File: src/rtl/gate_test_pkg.sv
// Shared types and truth-table constants for the 2-input gate stimulus sequencer.
`timescale 1ns/1ps
package gate_test_pkg;

    typedef enum logic [1:0] {
        IDLE    = 2'd0,
        SETTLE  = 2'd1,
        CAPTURE = 2'd2,
        DONE    = 2'd3
    } state_t;

    typedef logic [1:0] vec_idx_t;

    localparam logic [3:0] XOR_TT = 4'b0110;
    localparam logic [3:0] AND_TT = 4'b1000;
    localparam logic [3:0] OR_TT  = 4'b1110;

endpackage

File: src/rtl/gate_settle_timer.sv
// Loadable down-counter; o_expire is high during the last cycle of a loaded interval.
`timescale 1ns/1ps
module gate_settle_timer #(
    parameter int W = 1
) (
    input  logic         clk,
    input  logic         rst_n,
    input  logic         i_load,
    input  logic [W-1:0] i_load_val,
    output logic         o_expire
);

    logic [W-1:0] r_cnt;

    // Counter: load wins, otherwise count down to zero and rest there.
    always_ff @(posedge clk or negedge rst_n) begin
        if (!rst_n) begin
            r_cnt <= '0;
        end else if (i_load) begin
            r_cnt <= i_load_val;
        end else if (r_cnt != '0) begin
            r_cnt <= r_cnt - W'(1);
        end else begin
            r_cnt <= r_cnt;
        end
    end

    assign o_expire = (r_cnt == W'(1));

endmodule

File: src/rtl/gate_tt_sequencer.sv
// Clocked, restartable sweep of a 2-input gate: drives a/b, samples y after a settle
// time, builds the observed truth table and compares it against EXP_TT.
`timescale 1ns/1ps
module gate_tt_sequencer
    import gate_test_pkg::*;
#(
    parameter int         SETTLE_CYCLES = 2,
    parameter int         NUM_PASSES    = 1,
    parameter logic [3:0] EXP_TT        = 4'b0110,
    parameter int         CNT_W         = 8
) (
    input  logic             clk,
    input  logic             rst_n,
    input  logic             start,
    input  logic             y,
    output logic             a,
    output logic             b,
    output logic             busy,
    output logic             done,
    output logic             pass,
    output logic [3:0]       tt,
    output logic [3:0]       err_vec,
    output logic [CNT_W-1:0] err_cnt
);

    localparam int TW = (SETTLE_CYCLES > 0) ? $clog2(SETTLE_CYCLES + 1) : 1;
    localparam int PW = (NUM_PASSES > 1) ? $clog2(NUM_PASSES) : 1;
    localparam logic [PW-1:0]    LAST_PASS = PW'(NUM_PASSES - 1);
    localparam logic [CNT_W-1:0] CNT_MAX   = '1;
    // With no settle time every vector goes straight to its capture cycle.
    localparam state_t HOLD_STATE = (SETTLE_CYCLES == 0) ? CAPTURE : SETTLE;

    state_t           r_state;
    vec_idx_t         r_idx;
    logic [PW-1:0]    r_pass_idx;
    logic             r_a, r_b, r_busy, r_done, r_pass;
    logic [3:0]       r_tt, r_err_vec;
    logic [CNT_W-1:0] r_err_cnt;

    logic w_start_ok, w_mismatch, w_final, w_load, w_expire;

    // Decode start acceptance, mismatch and timer reload for the current cycle.
    always_comb begin
        w_start_ok = 1'b0;
        w_load     = 1'b0;
        w_mismatch = (y != EXP_TT[r_idx]);
        w_final    = (r_idx == 2'd3) && (r_pass_idx == LAST_PASS);
        if ((r_state == IDLE) || (r_state == DONE)) begin
            w_start_ok = start;
            w_load     = start;
        end else if (r_state == CAPTURE) begin
            w_load = !w_final;
        end else begin
            w_load = 1'b0;
        end
    end

    gate_settle_timer #(.W(TW)) u_timer (
        .clk        (clk),
        .rst_n      (rst_n),
        .i_load     (w_load),
        .i_load_val (TW'(SETTLE_CYCLES)),
        .o_expire   (w_expire)
    );

    // Sequencer FSM with capture/compare; all outputs come straight from these registers.
    always_ff @(posedge clk or negedge rst_n) begin
        if (!rst_n) begin
            r_state    <= IDLE;
            r_idx      <= 2'd0;
            r_pass_idx <= '0;
            r_a        <= 1'b0;
            r_b        <= 1'b0;
            r_busy     <= 1'b0;
            r_done     <= 1'b0;
            r_pass     <= 1'b0;
            r_tt       <= 4'd0;
            r_err_vec  <= 4'd0;
            r_err_cnt  <= '0;
        end else begin
            case (r_state)
                IDLE, DONE: begin
                    if (w_start_ok) begin
                        r_tt       <= 4'd0;
                        r_err_vec  <= 4'd0;
                        r_err_cnt  <= '0;
                        r_done     <= 1'b0;
                        r_pass     <= 1'b0;
                        r_idx      <= 2'd0;
                        r_pass_idx <= '0;
                        r_a        <= 1'b0;
                        r_b        <= 1'b0;
                        r_busy     <= 1'b1;
                        r_state    <= HOLD_STATE;
                    end else begin
                        r_state <= r_state;
                    end
                end
                SETTLE: begin
                    if (w_expire) begin
                        r_state <= CAPTURE;
                    end else begin
                        r_state <= SETTLE;
                    end
                end
                CAPTURE: begin
                    r_tt[r_idx] <= y;
                    if (w_mismatch) begin
                        r_err_vec[r_idx] <= 1'b1;
                        if (r_err_cnt != CNT_MAX) begin
                            r_err_cnt <= r_err_cnt + CNT_W'(1);
                        end else begin
                            r_err_cnt <= r_err_cnt;
                        end
                    end else begin
                        r_err_cnt <= r_err_cnt;
                    end
                    if (r_idx != 2'd3) begin
                        r_idx        <= r_idx + 2'd1;
                        {r_a, r_b}   <= r_idx + 2'd1;
                        r_state      <= HOLD_STATE;
                    end else if (!w_final) begin
                        r_pass_idx <= r_pass_idx + PW'(1);
                        r_idx      <= 2'd0;
                        r_a        <= 1'b0;
                        r_b        <= 1'b0;
                        r_state    <= HOLD_STATE;
                    end else begin
                        r_a     <= 1'b0;
                        r_b     <= 1'b0;
                        r_busy  <= 1'b0;
                        r_done  <= 1'b1;
                        r_pass  <= (r_err_vec == 4'd0) && !w_mismatch;
                        r_state <= DONE;
                    end
                end
                default: begin
                    r_state <= IDLE;
                end
            endcase
        end
    end

    assign a       = r_a;
    assign b       = r_b;
    assign busy    = r_busy;
    assign done    = r_done;
    assign pass    = r_pass;
    assign tt      = r_tt;
    assign err_vec = r_err_vec;
    assign err_cnt = r_err_cnt;

endmodule

File: config.mk
export PLATFORM = asap7
export DESIGN_NAME = gate_tt_sequencer
export DESIGN_NICKNAME = d
export VERILOG_FILES = /design/src/rtl/gate_test_pkg.sv /design/src/rtl/gate_settle_timer.sv /design/src/rtl/gate_tt_sequencer.sv
export SDC_FILE = /design/constraint.sdc
export NUM_CORES = 1
export LEC_CHECK = 0
export BUFFER_PORTS_ARGS = -buffer_cell BUFx2_ASAP7_75t_R
export CAP_MARGIN = 15
export CORE_AREA = 1 1 7.7 7.9
export CORNER = BC
export DETAILED_ROUTE_END_ITERATION = 10
export DIE_AREA = 0 0 8.7 8.9
export PLACE_DENSITY = 0.82
export SETUP_SLACK_MARGIN = 20.0
export SLEW_MARGIN = 15
export SYNTH_ARGS = -nofsm -noshare
export SYNTH_HDL_FRONTEND = slang
export SYNTH_HIERARCHICAL = 1
export SYNTH_MINIMUM_KEEP_SIZE = 0
export SYNTH_SLANG_ARGS = --single-unit
File: constraint.sdc
# times in ps, capacitances in fF
create_clock -name clk -period 260 [get_ports clk]
set_clock_uncertainty 5 [all_clocks]
set_input_delay 13 -clock clk [delete_from_list [all_inputs] [get_ports clk]]
set_output_delay 13 -clock clk [all_outputs]
set_load 3 [all_outputs]
File: asap7_excerpts/config.mk
# From asap7/config.mk (excerpt)
# The design's config.mk overrides what is set with ?=.
export DONT_USE_CELLS          = *x1p*_ASAP7* *xp*_ASAP7*
export DONT_USE_CELLS          += SDF* ICG*
export IO_PLACER_H             ?= M4
export IO_PLACER_V             ?= M5
export PLACE_DENSITY ?= 0.60
export MIN_ROUTING_LAYER       ?= M2
export MIN_CLK_ROUTING_LAYER   ?= M4
export MAX_ROUTING_LAYER       ?= M7
File: asap7_excerpts/tech.lef
# From asap7/lef/asap7_tech_1x_201209.lef (excerpt)
LAYER M1
  TYPE ROUTING ;
  DIRECTION VERTICAL ;
  PITCH 0.036 ;
  WIDTH 0.018 ;
END M1
LAYER M2
  TYPE ROUTING ;
  DIRECTION HORIZONTAL ;
  WIDTH 0.018 ;
  PITCH 0.045 0.036 ;
END M2
LAYER M3
  TYPE ROUTING ;
  DIRECTION VERTICAL ;
  PITCH 0.036 ;
  WIDTH 0.018 ;
END M3
LAYER M4
  TYPE ROUTING ;
  DIRECTION HORIZONTAL ;
  PITCH 0.048 ;
  WIDTH 0.024 ;
END M4
LAYER M5
  TYPE ROUTING ;
  DIRECTION VERTICAL ;
  PITCH 0.048 ;
  WIDTH 0.024 ;
END M5
LAYER M6
  TYPE ROUTING ;
  DIRECTION HORIZONTAL ;
  PITCH 0.064 ;
  WIDTH 0.032 ;
END M6
LAYER M7
  TYPE ROUTING ;
  DIRECTION VERTICAL ;
  PITCH 0.064 ;
  WIDTH 0.032 ;
  TYPE ROUTING ;
  DIRECTION VERTICAL ;
END M7
# From asap7/lef/asap7sc7p5t_28_R_1x_220121a.lef (excerpt)
SITE asap7sc7p5t
  CLASS CORE ;
  SIZE 0.054 BY 0.270 ;
END asap7sc7p5t
File: asap7_excerpts/setRC.tcl
# From asap7/setRC.tcl (excerpt)
# Resistance in kohm and capacitance in fF, per um of wire. Final timing uses extracted values instead.
set_layer_rc -layer M2 -resistance 4.62311E-02 -capacitance 1.84542E-01
set_layer_rc -layer M3 -resistance 3.63251E-02 -capacitance 1.53955E-01
set_layer_rc -layer M4 -resistance 2.03083E-02 -capacitance 1.89434E-01
set_layer_rc -layer M5 -resistance 1.93005E-02 -capacitance 1.71593E-01
set_layer_rc -layer M6 -resistance 1.18619E-02 -capacitance 1.76146E-01
set_layer_rc -layer M7 -resistance 1.25311E-02 -capacitance 1.47030E-01
set_wire_rc -signal -resistance 3.23151E-02 -capacitance 1.73323E-01
set_wire_rc -clock -resistance 5.13971E-02 -capacitance 1.44549E-01
File: asap7_excerpts/cells.lib
/* Parts of the Liberty data used for synthesis and timing (excerpt, values as in the source). It
   holds, for a selection of cell families, the type with the most total area after synthesis (run
   1). It also covers part of the worst setup path after synthesis (run 1). Delay tables are given
   for some arcs of that path, cut to the rows and columns near its slews and loads. Further tables
   are examples, with their first few index points only. Units and nominal conditions, the same in
   each file, are given once. Everything else is left out. */
/* asap7/lib/NLDM/asap7sc7p5t_AO_RVT_FF_nldm_211120.lib.gz */
library (asap7sc7p5t_AO_RVT_FF_nldm_211120) {
  delay_model : table_lookup;
  capacitive_load_unit (1,ff);
  leakage_power_unit : "1pW";
  time_unit : "1ps";
  voltage_unit : "1V";
  input_threshold_pct_fall : 50;
  input_threshold_pct_rise : 50;
  nom_temperature : 0;
  nom_voltage : 0.77;
  output_threshold_pct_fall : 50;
  output_threshold_pct_rise : 50;
  slew_lower_threshold_pct_fall : 10;
  slew_lower_threshold_pct_rise : 10;
  slew_upper_threshold_pct_fall : 90;
  slew_upper_threshold_pct_rise : 90;
  operating_conditions (PVT_0P77V_0C) {
    process : 1;
    temperature : 0;
    voltage : 0.77;
  }
  lu_table_template (delay_template_7x7_x1) {
    variable_1 : input_net_transition;
    variable_2 : total_output_net_capacitance;
  }
  cell (AO31x2_ASAP7_75t_R) {
    area : 0.23328;
    pin (Y) {
      direction : output;
      function : "(A1 * A2 * A3) + (B)";
      timing () {
        related_pin : "A3";
        timing_sense : positive_unate;
        timing_type : combinational;
        cell_rise (delay_template_7x7_x1) {
          index_1 ("10, 20, 40");
          index_2 ("1.44, 2.88, 5.76");
          values ( \
            "16.613, 19.1624, 23.5453", \
            "17.8137, 20.3745, 24.7741", \
            "19.6127, 22.2168, 26.6674" \
          );
        }
      }
    }
    pin (A1) {
      direction : input;
      capacitance : 1.23661;
    }
    pin (A2) {
      direction : input;
      capacitance : 1.15767;
    }
    pin (A3) {
      direction : input;
      capacitance : 1.1476;
    }
    pin (B) {
      direction : input;
      capacitance : 0.995971;
    }
  }
}
/* asap7/lib/NLDM/asap7sc7p5t_INVBUF_RVT_FF_nldm_220122.lib.gz */
library (asap7sc7p5t_INVBUF_RVT_FF_nldm_211120) {
  lu_table_template (delay_template_7x7_x1) {
    variable_1 : input_net_transition;
    variable_2 : total_output_net_capacitance;
  }
  cell (BUFx2_ASAP7_75t_R) {
    area : 0.0729;
    pin (Y) {
      direction : output;
      function : "A";
      timing () {
        related_pin : "A";
        timing_sense : positive_unate;
        timing_type : combinational;
        cell_fall (delay_template_7x7_x1) {
          index_1 ("5, 10, 20");
          index_2 ("5.76, 11.52");
          values ( \
            "19.421, 26.363", \
            "21.0313, 27.9712", \
            "24.1683, 31.066" \
          );
        }
      }
    }
    pin (A) {
      direction : input;
      capacitance : 0.577042;
    }
  }
  cell (INVx1_ASAP7_75t_R) {
    area : 0.04374;
    leakage_power () {
      value : 32.6162;
    }
    pin (Y) {
      direction : output;
      function : "!A";
    }
    pin (A) {
      direction : input;
      capacitance : 0.683716;
    }
  }
}
/* asap7/lib/NLDM/asap7sc7p5t_OA_RVT_FF_nldm_211120.lib.gz */
library (asap7sc7p5t_OA_RVT_FF_nldm_211120) {
  cell (OAI21x1_ASAP7_75t_R) {
    area : 0.11664;
    leakage_power () {
      value : 91.5746;
    }
    pin (Y) {
      direction : output;
      function : "(!A1 * !A2) + (!B)";
    }
    pin (A1) {
      direction : input;
      capacitance : 1.23921;
    }
    pin (A2) {
      direction : input;
      capacitance : 1.07892;
    }
    pin (B) {
      direction : input;
      capacitance : 1.37889;
    }
  }
}
/* asap7/lib/NLDM/asap7sc7p5t_SIMPLE_RVT_FF_nldm_211120.lib.gz */
library (asap7sc7p5t_SIMPLE_RVT_FF_nldm_250407) {
  lu_table_template (delay_template_7x7) {
    variable_1 : input_net_transition;
    variable_2 : total_output_net_capacitance;
  }
  cell (AND2x2_ASAP7_75t_R) {
    area : 0.08748;
    pin (Y) {
      direction : output;
      function : "(A * B)";
      timing () {
        related_pin : "A";
        timing_sense : positive_unate;
        timing_type : combinational;
        cell_fall (delay_template_7x7) {
          index_1 ("10, 20, 40");
          index_2 ("2.88, 5.76");
          values ( \
            "18.7461, 22.5859", \
            "22.0731, 25.917", \
            "27.4386, 31.3662" \
          );
        }
      }
    }
    pin (A) {
      direction : input;
      capacitance : 0.565527;
    }
    pin (B) {
      direction : input;
      capacitance : 0.577011;
    }
  }
  cell (NAND2x1_ASAP7_75t_R) {
    area : 0.08748;
    pin (Y) {
      direction : output;
      function : "(!A) + (!B)";
      timing () {
        related_pin : "A";
        timing_sense : negative_unate;
        timing_type : combinational;
        cell_fall (delay_template_7x7) {
          index_1 ("20, 40, 80");
          index_2 ("1.44, 2.88");
          values ( \
            "9.55224, 12.9468", \
            "11.3913, 15.4823", \
            "13.2663, 18.6856" \
          );
        }
      }
    }
    pin (A) {
      direction : input;
      capacitance : 1.07898;
    }
    pin (B) {
      direction : input;
      capacitance : 1.08055;
    }
  }
}
/* asap7/lib/NLDM/asap7sc7p5t_SEQ_RVT_FF_nldm_220123.lib */
library (asap7sc7p5t_SEQ_RVT_FF_nldm_220123) {
  power_lut_template (passive_power_template_7x1) {
    variable_1 : input_transition_time;
  }
  cell (DFFASRHQNx1_ASAP7_75t_R) {
    area : 0.37908;
    leakage_power () {
      value : 190.671;
    }
    pin (QN) {
      direction : output;
      function : "IQN";
    }
    pin (CLK) {
      direction : input;
      capacitance : 0.503152;
      internal_power () {
        when : "(!D * !RESETN * !SETN * !QN)";
        rise_power (passive_power_template_7x1) {
          index_1 ("5, 10, 20");
          values ( \
            "0.3345, 0.32966, 0.324972" \
          );
        }
      }
    }
    pin (D) {
      direction : input;
      capacitance : 0.623429;
    }
    pin (RESETN) {
      direction : input;
      capacitance : 0.802909;
    }
    pin (SETN) {
      direction : input;
      capacitance : 1.16446;
    }
    ff (IQN,IQNN) {
      clear : "!SETN";
      clocked_on : "CLK";
      next_state : "!D";
      preset : "!RESETN";
    }
  }
}
Word level (Yosys, flattened, before mapping)

Index checks and enable logic that the tools add are counted.

Add/subtract/negate cells: 4
$mul: 0
Div/mod/pow operators: 0
Magnitude comparators: 2
Eq/ne operators: 15
Shift operators: 0
Multiplexer cells: 45
Bitwise operators: 2
Reduce and logical (&&, ||, !) cells: 18

Operators with widths:

| kind                                                                          | count |
|---|---|
| 8-bit 2-to-1 mux                                                              | 3 |
| 2-bit 2-to-1 mux                                                              | 9 |
| 1-bit 2-to-1 mux                                                              | 17 |
| 4-bit one-hot mux with 2 select lines                                         | 2 |
| 8-bit one-hot mux with 2 select lines                                         | 1 |
| 2-bit != test (second input constant)                                         | 6 |
| 1-bit one-hot mux with 2 select lines                                         | 6 |
| 4-bit AND reduction                                                           | 3 |
| 8-bit by 1-bit adder with 8-bit output (second input constant)                | 1 |
| 4-bit 2-to-1 mux                                                              | 2 |
| 8-bit != test (second input constant)                                         | 1 |
| 2-bit equality test (second input constant)                                   | 3 |
| 2-bit one-hot mux with 3 select lines                                         | 1 |
| 3-bit AND reduction                                                           | 2 |
| 2-bit nonzero test                                                            | 3 |
| 4-bit bitwise mux                                                             | 1 |
| 2-bit by 1-bit equality test with 1-bit output (second input constant)        | 2 |
| 4-bit zero test                                                               | 1 |
| 4-bit OR                                                                      | 1 |
| 2-bit one-hot mux with 2 select lines                                         | 1 |
| 1-bit logical AND                                                             | 3 |
| 2-bit by 3-bit less-than comparator with 1-bit output (second input constant) | 1 |
| 3-bit by 2-bit != test with 1-bit output (second input constant)              | 1 |
| 2-bit by 1-bit adder with 2-bit output (second input constant)                | 1 |
| 13 further kinds                                                              | 14 |

Register bits after elaboration: 28
Latch bits: 0
Memory bits (writable): 0
Memory bits (read-only): 0
Input port bits: 4
Output and inout port bits: 21
Word-level logic and storage cells: 98
Memories: 0

Logic depth before layout (Yosys ltp)

Gate-level depths: netlist (run 1).

Word-level depth: 8
Depth in mapped cells: 7
Depth with buffers taken out: 6

By module

Netlist (run 1), hierarchy kept.

By module, submodules not included:

| module            | times used | cells an instance | area an instance (sq um) | sequential area each (sq um) |
|---|---|---|---|---|
| gate_tt_sequencer | 1          | 146               | 20.499                   | 9.856 |
| gate_settle_timer | 1          | 10                | 1.618                    | 0.758 |

Least setup slack after synthesis (run 1)

No wires, ideal clock.

Path type: flip-flop to flip-flop
Start point: reg r_state[1]
End point: reg u_timer.r_cnt[0]
Library setup time: 14.7 ps
Arrival: 187.6 ps
Required time: 240.3 ps
Slack: 52.7 ps
Cell stages (with the launch flop): 8
Path buffers: 1
Clock period less this slack: 207.3 ps
Cell sequence: DFFASRHQNx1 > INVx1 > NAND2x1 > BUFx2 > OR4x1 > AND2x2 > INVx1 > AO31x2

Word-level cells in the longest chain between the ends: 4
Elaborated cells between the ends (all ways): 8
Those cells by class: 2 x eq/ne; 3 x mux; 3 x reduce/logical

Ends and longest elaborated chain:

| what                                                          | line                                             | RTL |
|---|---|---|
| start: declaration                                            | gate_tt_sequencer.sv:33                          | `state_t r_state;` |
| start signal: assignment                                      | gate_tt_sequencer.sv:96                          | `r_state <= r_state;` |
| 2-bit equality test (tied with other cells)                   | gate_tt_sequencer.sv:51                          | `end else if (r_state == CAPTURE) begin` |
| 1-bit 2-to-1 mux / 1-bit logical OR (equally long branches)   | gate_tt_sequencer.sv:51, gate_tt_sequencer.sv:48 |  |
| 1-bit 2-to-1 mux *                                            | gate_tt_sequencer.sv:48                          | `if ((r_state == IDLE) \|\| (r_state == DONE)) begin` |
| net w_load                                                    | gate_tt_sequencer.sv:40                          | `logic w_start_ok, w_mismatch, w_final, w_load, w_expire;` |
| 2-bit 2-to-1 mux / 2-bit nonzero test (equally long branches) | -                                                |  |
| end signal: assignment                                        | gate_settle_timer.sv:20                          | `r_cnt <= i_load_val;` |
| end signal: assignment                                        | gate_settle_timer.sv:22                          | `r_cnt <= r_cnt - W'(1);` |
| end signal: assignment                                        | gate_settle_timer.sv:24                          | `r_cnt <= r_cnt;` |
| end: declaration                                              | gate_settle_timer.sv:13                          | `logic [W-1:0] r_cnt;` |

Mark *: on every way through the listed nets, which the timed path passes. The rest lies on a longest branch.
A chain may end at the register's enable or synchronous reset.

Worst setup path in the final report (run 1)

Start point: reg r_state[1]
End point: reg r_err_cnt[3] (netlist: err_cnt[3])

Word-level cells in the longest chain between the ends: 5
Elaborated cells between the ends (all ways): 12
Those cells by class: 5 x eq/ne; 2 x mux; 5 x reduce/logical

Ends and longest elaborated chain:

| what                                                          | line                                             | RTL |
|---|---|---|
| 2-bit equality test / 2-bit zero test (equally long branches) | gate_tt_sequencer.sv:48, gate_tt_sequencer.sv:81 |  |
| 1-bit logical OR                                              | gate_tt_sequencer.sv:48                          |  |
| 1-bit 2-to-1 mux                                              | gate_tt_sequencer.sv:48                          |  |
| 2-bit != test (no line)                                       | -                                                |  |
| 4-bit AND reduction (no line)                                 | -                                                |  |
| end signal: assignment                                        | gate_tt_sequencer.sv:111                         | `r_err_cnt <= r_err_cnt + CNT_W'(1);` |
| end signal: assignment                                        | gate_tt_sequencer.sv:113                         | `r_err_cnt <= r_err_cnt;` |
| end signal: assignment                                        | gate_tt_sequencer.sv:116                         | `r_err_cnt <= r_err_cnt;` |
| end: declaration                                              | gate_tt_sequencer.sv:38                          | `logic [CNT_W-1:0] r_err_cnt;` |

Parallel ways exist; a longest one is shown, timed or not.

Use of the excerpt's cells after synthesis (run 1)

Cells by type:

| library cell     | count | total area (sq um) |
|---|---|---|
| DFFASRHQNx1      | 28    | 10.614 |
| INVx1            | 29    | 1.268 |
| OAI21x1          | 8     | 0.933 |
| NAND2x1          | 9     | 0.787 |
| AND2x2           | 7     | 0.612 |
| AO31x2           | 1     | 0.233 |
| BUFx2            | 3     | 0.219 |
| other types (28) | 71    | 7.450 |
| total            | 156   | 22.118 |

Worst setup path after synthesis (run 1), arc by arc

No wires, ideal clock.

Path type: flip-flop to flip-flop
Launch clock arrival: 0.0 ps

Arc by arc:

| library cell | pins      | edges        | input slew (ps) | output load (fF) | arc delay (ps) | arrival at the output (ps) |
|---|---|---|---|---|---|---|
| DFFASRHQNx1  | CLK to QN | rise to fall | 0.0             | 2.93             | 45.4           | 45.4 |
| INVx1        | A to Y    | fall to rise | 27.1            | 6.04             | 26.9           | 72.3 |
| NAND2x1      | A to Y    | rise to fall | 40.1            | 1.80             | 12.4           | 84.7 |
| BUFx2        | A to Y    | fall to fall | 15.2            | 6.49             | 23.5           | 108.2 |
| OR4x1        | D to Y    | fall to fall | 19.1            | 1.80             | 31.7           | 139.9 |
| AND2x2       | A to Y    | fall to fall | 15.4            | 4.84             | 23.2           | 163.1 |
| INVx1        | A to Y    | fall to rise | 15.4            | 1.15             | 9.2            | 172.3 |
| AO31x2       | A3 to Y   | rise to rise | 11.2            | 0.62             | 15.3           | 187.6 |

Arrival: 187.6 ps
Required time: 240.3 ps
Slack: 52.7 ps

==> results.yml, run 1 <==
yosys:
  synth_cell_type_count: 35
  seq_area_frac_synth_pct: 48.0
  syn_inst: 156
  synth.avg_cell_area_um2: 0.142
  yosys_warnings: 33
  netlist_area_um2: 22.1
  ys_ff_latch: 28
place:
  routabilityCongestion: 0.523
  dpl_cell_area_um2: 26.2
  dp_hpwl_um: 304
  port_buffers: 24
floorplanning:
  dieArea_um2: 77.4
  die_h_um: 8.90
  die_w_um: 8.70
  placementRows: 25
  start_util_pct: 49.3
  coreArea_um2: 44.8
  io_pins: 25
clock_network:
  post_cts_resized: 0
  clk_latency_ps: 40
  cts_setup_buffers: 0
  clockBufferDepth: 2
  clkSinkCount: 28
  h-tree-depth: 1
  cts_tree: "done"
  clk_pin_slew_ps: 33
  root_buffer: "BUFx2"
  cts_made_buffers: 3
power:
  netSwitchingPower_w: 0.000201
  power_density_nw_per_um2: 17100
  p_leak_nw: 13.0
  finalPower_w: 0.000463
  p_seq_share_pct: 34.9
  swShare_pct: 43.3
  pwr-share-comb_pct: 50.4
  p_int_w: 0.000262
  peakVddDrop_mv: 3.40
  power_frac_clock_pct: 14.7
global_routing:
  grt_first_pass_wirelength_um: 666
  track_usage_pct: 6.66
  grt_pass1_vias: 1498
  grt_max_degree: 29
  grt-ovfl-total: 0
detailed_routing:
  num_vias: 1591
  drtPass1Iterations: 2
  drt_first_iter_violations: 30
  vias_per_cell: 5.98
  wl_per_cell_um: 1.50
  wl_um: 398
  postRouteAntennaNets: 0
  drc: 0
worst_setup_path:
  critical_path_class: "flop to flop"
  arrival_ps: 240
  worst-path-max-fanout: 11
  rrSetupSlack_ps: 43
  start_kind: "flop"
  worstPathRequired_ps: 283
  ff2ff_path_depth: 5
  reg2reg_to: "err_cnt[3]"
  worstReg2RegStart: "r_state[1]"
  end_kind: "flop"
cells_and_area:
  fill_cells: 246
  final_area_um2: 27.1
  final-seq-area_um2: 10.6
  final_net_count: 221
  multiInputGateArea_um2: 9.45
  diodes: 0
  area_growth_pct: 22.4
  drive_above_1_share_pct: 31.5
sta:
  slew_violations: 0
  post-route-min-period_ps: 217
  max_slew_margin_pct: 71.1
  hold_viol_final: 0
  period_share_pct: 83.3
  clock.fmax_ghz: 4.62
  tightest_slew_ps: 92.6
  finalSetupTns_ps: 0
  fin_worst_hold_slack_ps: 6.09
  rsz0062_at_grt: "false"
  setup_viol: 0
min_path:
  min_from: "start"
  hold_class: "primary input to flop"
  hold-path-cell-count: 4
  whs_endpoint: "r_idx[1]"
status:
  status: "finished, final reports clean"
flow_run:
  maxCapViolCount: 0
metal layers:
metal	routed length (µm)	up-vias	share of wire (%)	global-route usage, %
M7	0	-	0	0
M6	0	0	0	0
M5	14	0	3.5	2.32
M4	38	16	9.5	2.01
M3	204	99	51	13.9
M2	141	862	35	14.1
M1	-	614	-	-
power by group through the flow:
stage	Sequential [W]	Clock, W	Combinational [W]
6_report	0.000161	0.0000682	0.000233
4_1_cts	0.000162	0.0000702	0.000234
3_3_place_gp	0.000165	0	0.000229
2_1_floorplan	0.000161	0	0.000206
3_5_place_dp	0.000165	0	0.000230
5_1_grt	0.000163	0.0000735	0.000243
kinds of logic (layout without fill, tap and decap cells):
group / Yosys count / count (layout) / share of synthesized area [%]
AO/OA/AOI/OAI: 42 / 42 / 21.5
XOR/XNOR: 3 / 3 / 2.24
adder cells (fa/ha/maj): 1 / 1 / 0.593
buffers and inverters: 36 / 69 / 8.70
flip-flops: 28 / 28 / 48.0
other: 3 / 30 / 0.593
AND/OR/NAND/NOR: 43 / 43 / 18.4
sequential cells by signal, indices dropped and copies added, names as in the netlist, 2 cells and up:
| name | cells |
|---|---|
| r_state | 2 |
| err_cnt | 8 |
| u_timer/r_cnt | 2 |
| err_vec | 4 |
| r_idx | 2 |
| tt | 4 |
worst max-delay path, cell delays in order, from the launching register on:
cell         delay, ps
DFFASRHQNx1         55
INVx1               29
NAND2x1             29
OAI21x1             37
AND5x1              34
AO221x1             16
cell usage after synthesis (all sizes together):
| cell | number | share of area [%] |
|---|---|---|
| OA21 | 7 | 3.2 |
| XOR2 | 1 | 0.73 |
| OA211 | 4 | 2.1 |
| OAI21 | 8 | 4.2 |
| AO32 | 7 | 3.7 |
| NOR2 | 5 | 2.0 |
| AO31 | 1 | 1.1 |
| AO221 | 2 | 1.3 |
| NOR3 | 1 | 0.73 |
| AND4 | 1 | 0.46 |
| DFFASRHQN | 28 | 48 |
| XNOR2 | 2 | 1.5 |
| AOI21 | 1 | 0.53 |
| TIELO | 1 | 0.20 |
| AND5 | 2 | 1.1 |
| AND2 | 8 | 3.4 |
| NAND2 | 9 | 3.6 |
| AO21 | 10 | 4.0 |
| TIEHI | 2 | 0.40 |
| OR2 | 1 | 0.40 |
| OR3 | 6 | 2.4 |
| AND3 | 6 | 2.4 |
| OAI22 | 2 | 1.3 |
| MAJ | 1 | 0.59 |
| BUF | 7 | 3.0 |
| OR4 | 4 | 2.0 |
| INV | 29 | 5.7 |
worst max-delay path by stage:
stage / start / end / depth (start not counted)
floorplan: r_state[1] / u_timer/r_cnt[0] / 7
global placement: r_state[1] / err_cnt[3] / 5
detailed placement: r_state[1] / err_cnt[3] / 5
CTS: r_state[1] / err_cnt[3] / 5
global route: r_state[1] / err_cnt[5] / 5
finish: r_state[1] / err_cnt[3] / 5
cell usage in the layout, fill, tap and decap left out, types with 2 or more instances in the layout:
| cell | count |
|---|---|
| BUFx2 | 35 |
| INVx1 | 29 |
| TIEHIx1 | 29 |
| DFFASRHQNx1 | 28 |
| NAND2x1 | 9 |
| AO21x1 | 9 |
| OAI21x1 | 8 |
| AND2x2 | 7 |
| OA21x2 | 7 |
| AO32x1 | 7 |
| AND3x1 | 6 |
| NOR2x1 | 5 |
| OR3x1 | 5 |
| OA211x2 | 4 |
| BUFx3 | 4 |
| OR4x1 | 2 |
| OR4x2 | 2 |
| AO221x1 | 2 |
| AND5x1 | 2 |
| OAI22x1 | 2 |
stage by stage:
step | cells | setup WS, ps | utilization, %
after floorplan | 183 | 52.7 | -
after global placement | 254 | 49.4 | 58.4
after detailed placement | 254 | 46.6 | 58.4
after CTS | 266 | 43.1 | 60.4
after global routing | 266 | 34.1 | 60.4
final | 266 | 43.3 | 60.4
repair_timing:
action,4_1_cts,5_1_grt
hold buffers,8,0
setup endpoints to repair,0,0
endpoints found under the hold margin,39,0
layout make-up:
cell class                      count  area share (%)
Inverter                           29            4.68
Multi-Input combinational cell     89            34.9
Clock buffer                        3           0.808
Tie cell                           30            4.85
Sequential cell                    28            39.2
Tap cell                           50            5.39
Clock inverter                      1           0.269
Timing Repair Buffer               36            9.91
Power figures use the tool's default switching activity.
==> inputs of run 2 (changes only) <==
--- a/config.mk
+++ b/config.mk
@@ -11,7 +11,7 @@
 export CORNER = BC
 export DETAILED_ROUTE_END_ITERATION = 10
 export DIE_AREA = 0 0 8.7 8.9
-export PLACE_DENSITY = 0.82
+export PLACE_DENSITY = 0.84
 export SETUP_SLACK_MARGIN = 20.0
 export SLEW_MARGIN = 15
 export SYNTH_ARGS = -nofsm -noshare
==> constraint.sdc (replaced) <==
# times in ps, capacitances in fF
create_clock -name clk -period 178 [get_ports clk]
set_clock_uncertainty 5 [all_clocks]
set_input_delay 8.9 -clock clk [delete_from_list [all_inputs] [get_ports clk]]
set_output_delay 8.9 -clock clk [all_outputs]
set_load 3 [all_outputs]
==> results.yml, run 2 (synthesis gave the netlist of run 1 again) <==
status:
  status: "finished with violations"
  violations: "setup timing"
worst_setup_path:
  worstPathRequired_ps: 199
  arrival_ps: 209
  worst-path-max-fanout: 5
  worstPathCellList: "XNOR2x1, XOR2x2, AO221x2, BUFx3, NAND2x1, OA21x2"
  start_kind: "flop"
  slowest_delay_ps: 52
  critical_path_class: "flop to flop"
  end_kind: "flop"
  crit_slowest_cell: "DFFASRHQNx1"
sta:
  clock.fmax_ghz: 5.31
  setup_viol: 12
  worst_slack_ps: -10.2
  hold_viol_final: 0
  period_share_pct: 106
  finalSetupTns_ps: -64.5
  rsz0062_at_grt: "true"
  post-route-min-period_ps: 188
  fin_worst_hold_slack_ps: 3.17
  tightest_slew_ps: 91.0
  slew_violations: 0
  max_slew_margin_pct: 71.6
floorplanning:
  placementRows: 25
  coreArea_um2: 44.8
  dieArea_um2: 77.4
  die_h_um: 8.90
  die_w_um: 8.70
  start_util_pct: 49.3
  io_pins: 25
detailed_routing:
  wl_m3_um: 231
  drtPass1Iterations: 3
  num_vias: 1802
  wl_m4_um: 43
  vias_per_cell: 5.95
  routedLengthm2_um: 159
  drt_first_iter_violations: 23
  drc: 0
  wl_per_cell_um: 1.48
  wl_um: 447
  postRouteAntennaNets: 0
global_routing:
  grt_first_pass_wirelength_um: 727
  grt_pass1_vias: 1658
  grt_max_degree: 29
  track_usage_pct: 7.34
  grt-ovfl-total: 0
clock_network:
  cts_tree: "done"
  cts_made_buffers: 3
  h-tree-depth: 1
  root_buffer: "BUFx2"
  clockBufferDepth: 2
  clk_pin_slew_ps: 33
  clk_latency_ps: 38
  clkSinkCount: 28
flow_run:
  maxCapViolCount: 0
cells_and_area:
  drive_above_1_share_pct: 45.5
  largest_reg_flops: 8
  area_growth_pct: 43.7
  final_util_pct: 70.9
  final_cell_mix: "BUFx2, BUFx3, TIEHIx1"
  diodes: 0
  final_common_cell: "BUFx2"
  final_net_count: 259
place:
  port_buffers: 24
  dp_hpwl_um: 316
  routabilityCongestion: 0.491
power:
  finalPower_w: 0.000885
  peakVddDrop_mv: 5.90
  p_leak_nw: 20.0
  power_density_nw_per_um2: 27800
min_path:
  hold_class: "primary input to flop"
-- run 2: changes by cell type in the layout (fill, tap and decap cells not counted), sizes merged --
| cell | change |
|---|---|
| OAI21 | +1 |
| BUF | +37 |
| INV | -1 |
-- run 2: metal layers --
| layer | vias to the layer above | GRT usage, % | part of all wire (%) |
|---|---|---|---|
| M6 | 0 | 0 | 0 |
| M3 | 117 | 15.0 | 52 |
| M1 | 690 | - | - |
| M2 | 980 | 16.0 | 36 |
| M5 | 0 | 2.49 | 2.7 |
| M7 | - | 0 | 0 |
| M4 | 15 | 2.11 | 9.6 |
-- run 2: power by group --
| part | internal, W | leakage [nW] | switching (W) |
|---|---|---|---|
| Sequential | 0.000205 | 2.88 | 0.0000279 |
| Combinational | 0.000306 | 17.0 | 0.000256 |
| Clock | 0.0000233 | 0.130 | 0.0000668 |
-- run 2: repair_timing --
item / in CTS / in global routing
hold endpoints to repair: 37 / 1
resized for setup: 18 / 9
pin swaps: 22 / 13
hold buffers: 6 / 1
setup endpoints to repair: 23 / 26
gates cloned: 1 / 0
setup buffers: 14 / 7
-- run 2: worst paths after layout --
kind | startpoint | end | slack [ps] | cells past startpoint
setup / recovery | r_idx[1] | err_cnt[0] | -10 | 6
hold / removal | start | r_idx[1] | 3 | 4
setup reg to reg | r_idx[1] | err_cnt[0] | -10 | 6
hold reg to reg | b | b | 34 | 1
max in group asynchronous | rst_n | r_idx[0] | 136 | 4
min in group asynchronous | rst_n | err_cnt[2] | 8 | 4
-- run 2: area by class of cell --
cell class,count,area (µm²)
Fill cell,214,13.0
Inverter,29,1.36
Timing Repair Buffer,73,6.75
Clock buffer,3,0.219
Sequential cell,28,10.6
Tie cell,30,1.31
Tap cell,50,1.46
Multi-Input combinational cell,90,10.1
-- run 2: metrics by stage --
stage	area (µm²)	std cells	setup WS [ps]
detailed placement	28.0	271	-8.88
CTS	30.6	295	-9.46
global placement	28.0	271	-4.88
finish	31.8	303	-10.2
global route	31.8	303	-14.3
floorplan	23.7	183	-19.0
-- run 2: worst max-delay path: cells and delay by family (launching register included) --
kind	cells	cell delay (ps)
compound gates	2	48
xor+xnor	2	48
buf+inv	1	16
flops	1	52
simple gates	1	7
==> inputs of run 3 (changes only) <==
--- a/config.mk
+++ b/config.mk
@@ -11,7 +11,7 @@
 export CORNER = BC
 export DETAILED_ROUTE_END_ITERATION = 10
 export DIE_AREA = 0 0 8.7 8.9
-export PLACE_DENSITY = 0.84
+export PLACE_DENSITY = 0.82
 export SETUP_SLACK_MARGIN = 20.0
 export SLEW_MARGIN = 15
 export SYNTH_ARGS = -nofsm -noshare
==> constraint.sdc (replaced) <==
# times in ps, capacitances in fF
create_clock -name clk -period 180 [get_ports clk]
set_clock_uncertainty 5 [all_clocks]
set_input_delay 9 -clock clk [delete_from_list [all_inputs] [get_ports clk]]
set_output_delay 9 -clock clk [all_outputs]
set_load 3 [all_outputs]
==> results.yml, run 3 (synthesis gave the netlist of run 1 again) <==
detailed_routing:
  num_vias: 1739
  drt_first_iter_violations: 46
  wl_um: 458
  wl_per_cell_um: 1.53
  drtPass1Iterations: 4
  postRouteAntennaNets: 0
  drc: 0
  vias_per_cell: 5.82
sta:
  slew_violations: 0
  hold_viol_final: 0
  max_slew_margin_pct: 71.6
  worst_slack_ps: -6.73
  rsz0062_at_grt: "true"
  clock.fmax_ghz: 5.36
  setup_viol: 7
  post-route-min-period_ps: 187
  finalSetupTns_ps: -31.6
  tightest_slew_ps: 91.0
  period_share_pct: 104
cells_and_area:
  final_net_count: 254
  stdcell_count: 299
  fill_cells: 227
  final_cell_mix: "BUFx2, BUFx3, TIEHIx1"
  area_growth_pct: 40.3
  final_util_pct: 69.2
  final_common_cell: "BUFx2"
  largest_reg_flops: 8
  multiInputGateArea_um2: 10.0
  diodes: 0
  drive_above_1_share_pct: 43.8
  final-seq-area_um2: 10.6
status:
  status: "finished with violations"
  violations: "setup timing"
power:
  power_density_nw_per_um2: 27400
  swShare_pct: 41.0
  p_leak_nw: 18.6
  pwr-share-comb_pct: 61.1
  peakVddDrop_mv: 6.07
  netSwitchingPower_w: 0.000349
  p_int_w: 0.000502
  p_seq_share_pct: 27.1
  power_frac_clock_pct: 11.8
worst_setup_path:
  worst-path-max-fanout: 4
  startpoint: "r_idx[1]"
  end_kind: "flop"
  start_kind: "flop"
  rrSetupSlack_ps: -7
  arrival_ps: 208
  worstPathRequired_ps: 201
  critical_path_class: "flop to flop"
  ff2ff_path_depth: 6
  cp-endpoint: "err_cnt[2]"
  worstReg2RegStart: "r_idx[1]"
  reg2reg_to: "err_cnt[2]"
floorplanning:
  dieArea_um2: 77.4
  die_h_um: 8.90
  die_w_um: 8.70
  io_pins: 25
  coreArea_um2: 44.8
  start_util_pct: 49.3
  placementRows: 25
place:
  port_buffers: 24
  dp_hpwl_um: 316
  dpl.cell_count: 270
  routabilityCongestion: 0.513
flow_run:
  maxCapViolCount: 0
global_routing:
  track_usage_pct: 7.60
  grt_max_degree: 29
  grt_first_pass_wirelength_um: 753
  grt-ovfl-total: 0
  grt_pass1_vias: 1693
min_path:
  min_from: "start"
  hold_class: "primary input to flop"
clock_network:
  clk_pin_slew_ps: 37
  cts_tree: "done"
  root_buffer: "BUFx2"
  clkSinkCount: 28
  cts_made_buffers: 3
  clockBufferDepth: 2
  h-tree-depth: 1
  clk_latency_ps: 39
run 3: area by class of cell:
type / instances / area share [%]
sequential: 28 / 34.2
tie: 30 / 4.23
inverter: 29 / 4.28
clock inverter: 1 / 0.235
multi-input combinational: 90 / 32.4
clock buffer: 3 / 0.705
tap: 50 / 4.70
timing repair buffer: 68 / 19.3
run 3: per-stage QoR:
stage               instance area [µm²]  hold WS (ps)  power [W]  setup WS (ps)
global placement                   27.8          20.7   0.000627         -0.735
floorplan                          23.7         -12.9   0.000559          -17.0
global route                       31.0          1.26   0.000877          -10.6
CTS                                30.5         0.136   0.000815          -4.45
detailed placement                 27.8          20.6   0.000629          -3.41
finish                             31.0          1.40   0.000851          -6.73
run 3: how the worst min path moves through the flow:
stage	to	slack, ps	cells after the start
6_report	r_idx[1]	1	4
5_1_grt	r_idx[1]	1	4
4_1_cts	r_idx[1]	0.1	4
3_5_place_dp	err_vec[1]	21	2
3_3_place_gp	err_cnt[4]	21	1
2_1_floorplan	a	-13	0
run 3: what timing repair did:
action / in CTS / in global routing
gates cloned: 2 / 0
pin swaps: 20 / 12
gates resized for setup: 15 / 6
hold buffers: 7 / 0
endpoints found under the setup margin: 25 / 26
endpoints found under the hold margin: 39 / 0
setup buffers: 12 / 4
run 3: worst max-delay path: stages (launching register included):
cell and delay (ps):
DFFASRHQNx1 54, XNOR2x1 22, XOR2x2 29, BUFx3 15, OAI21x1 9, OA211x2 29, OAI21x1 9
run 3: layer usage:
metal / vias up / wire [µm] / global-route usage (%) / share of wire, %
M1: 681 / - / - / -
M3: 105 / 236 / 16.2 / 52
M7: - / 0 / 0 / 0
M6: 0 / 0 / 0 / 0
M5: 0 / 12 / 2.61 / 2.6
M2: 940 / 162 / 16.1 / 35
M4: 13 / 46 / 1.85 / 10
run 3: power by group through the flow:
stage	clock network, W	logic, W	registers [W]
floorplan	0	0.000325	0.000235
global placement	0	0.000388	0.000238
detailed placement	0	0.000390	0.000239
CTS	0.000102	0.000483	0.000230
global route	0.000107	0.000538	0.000233
finish	0.000101	0.000520	0.000230
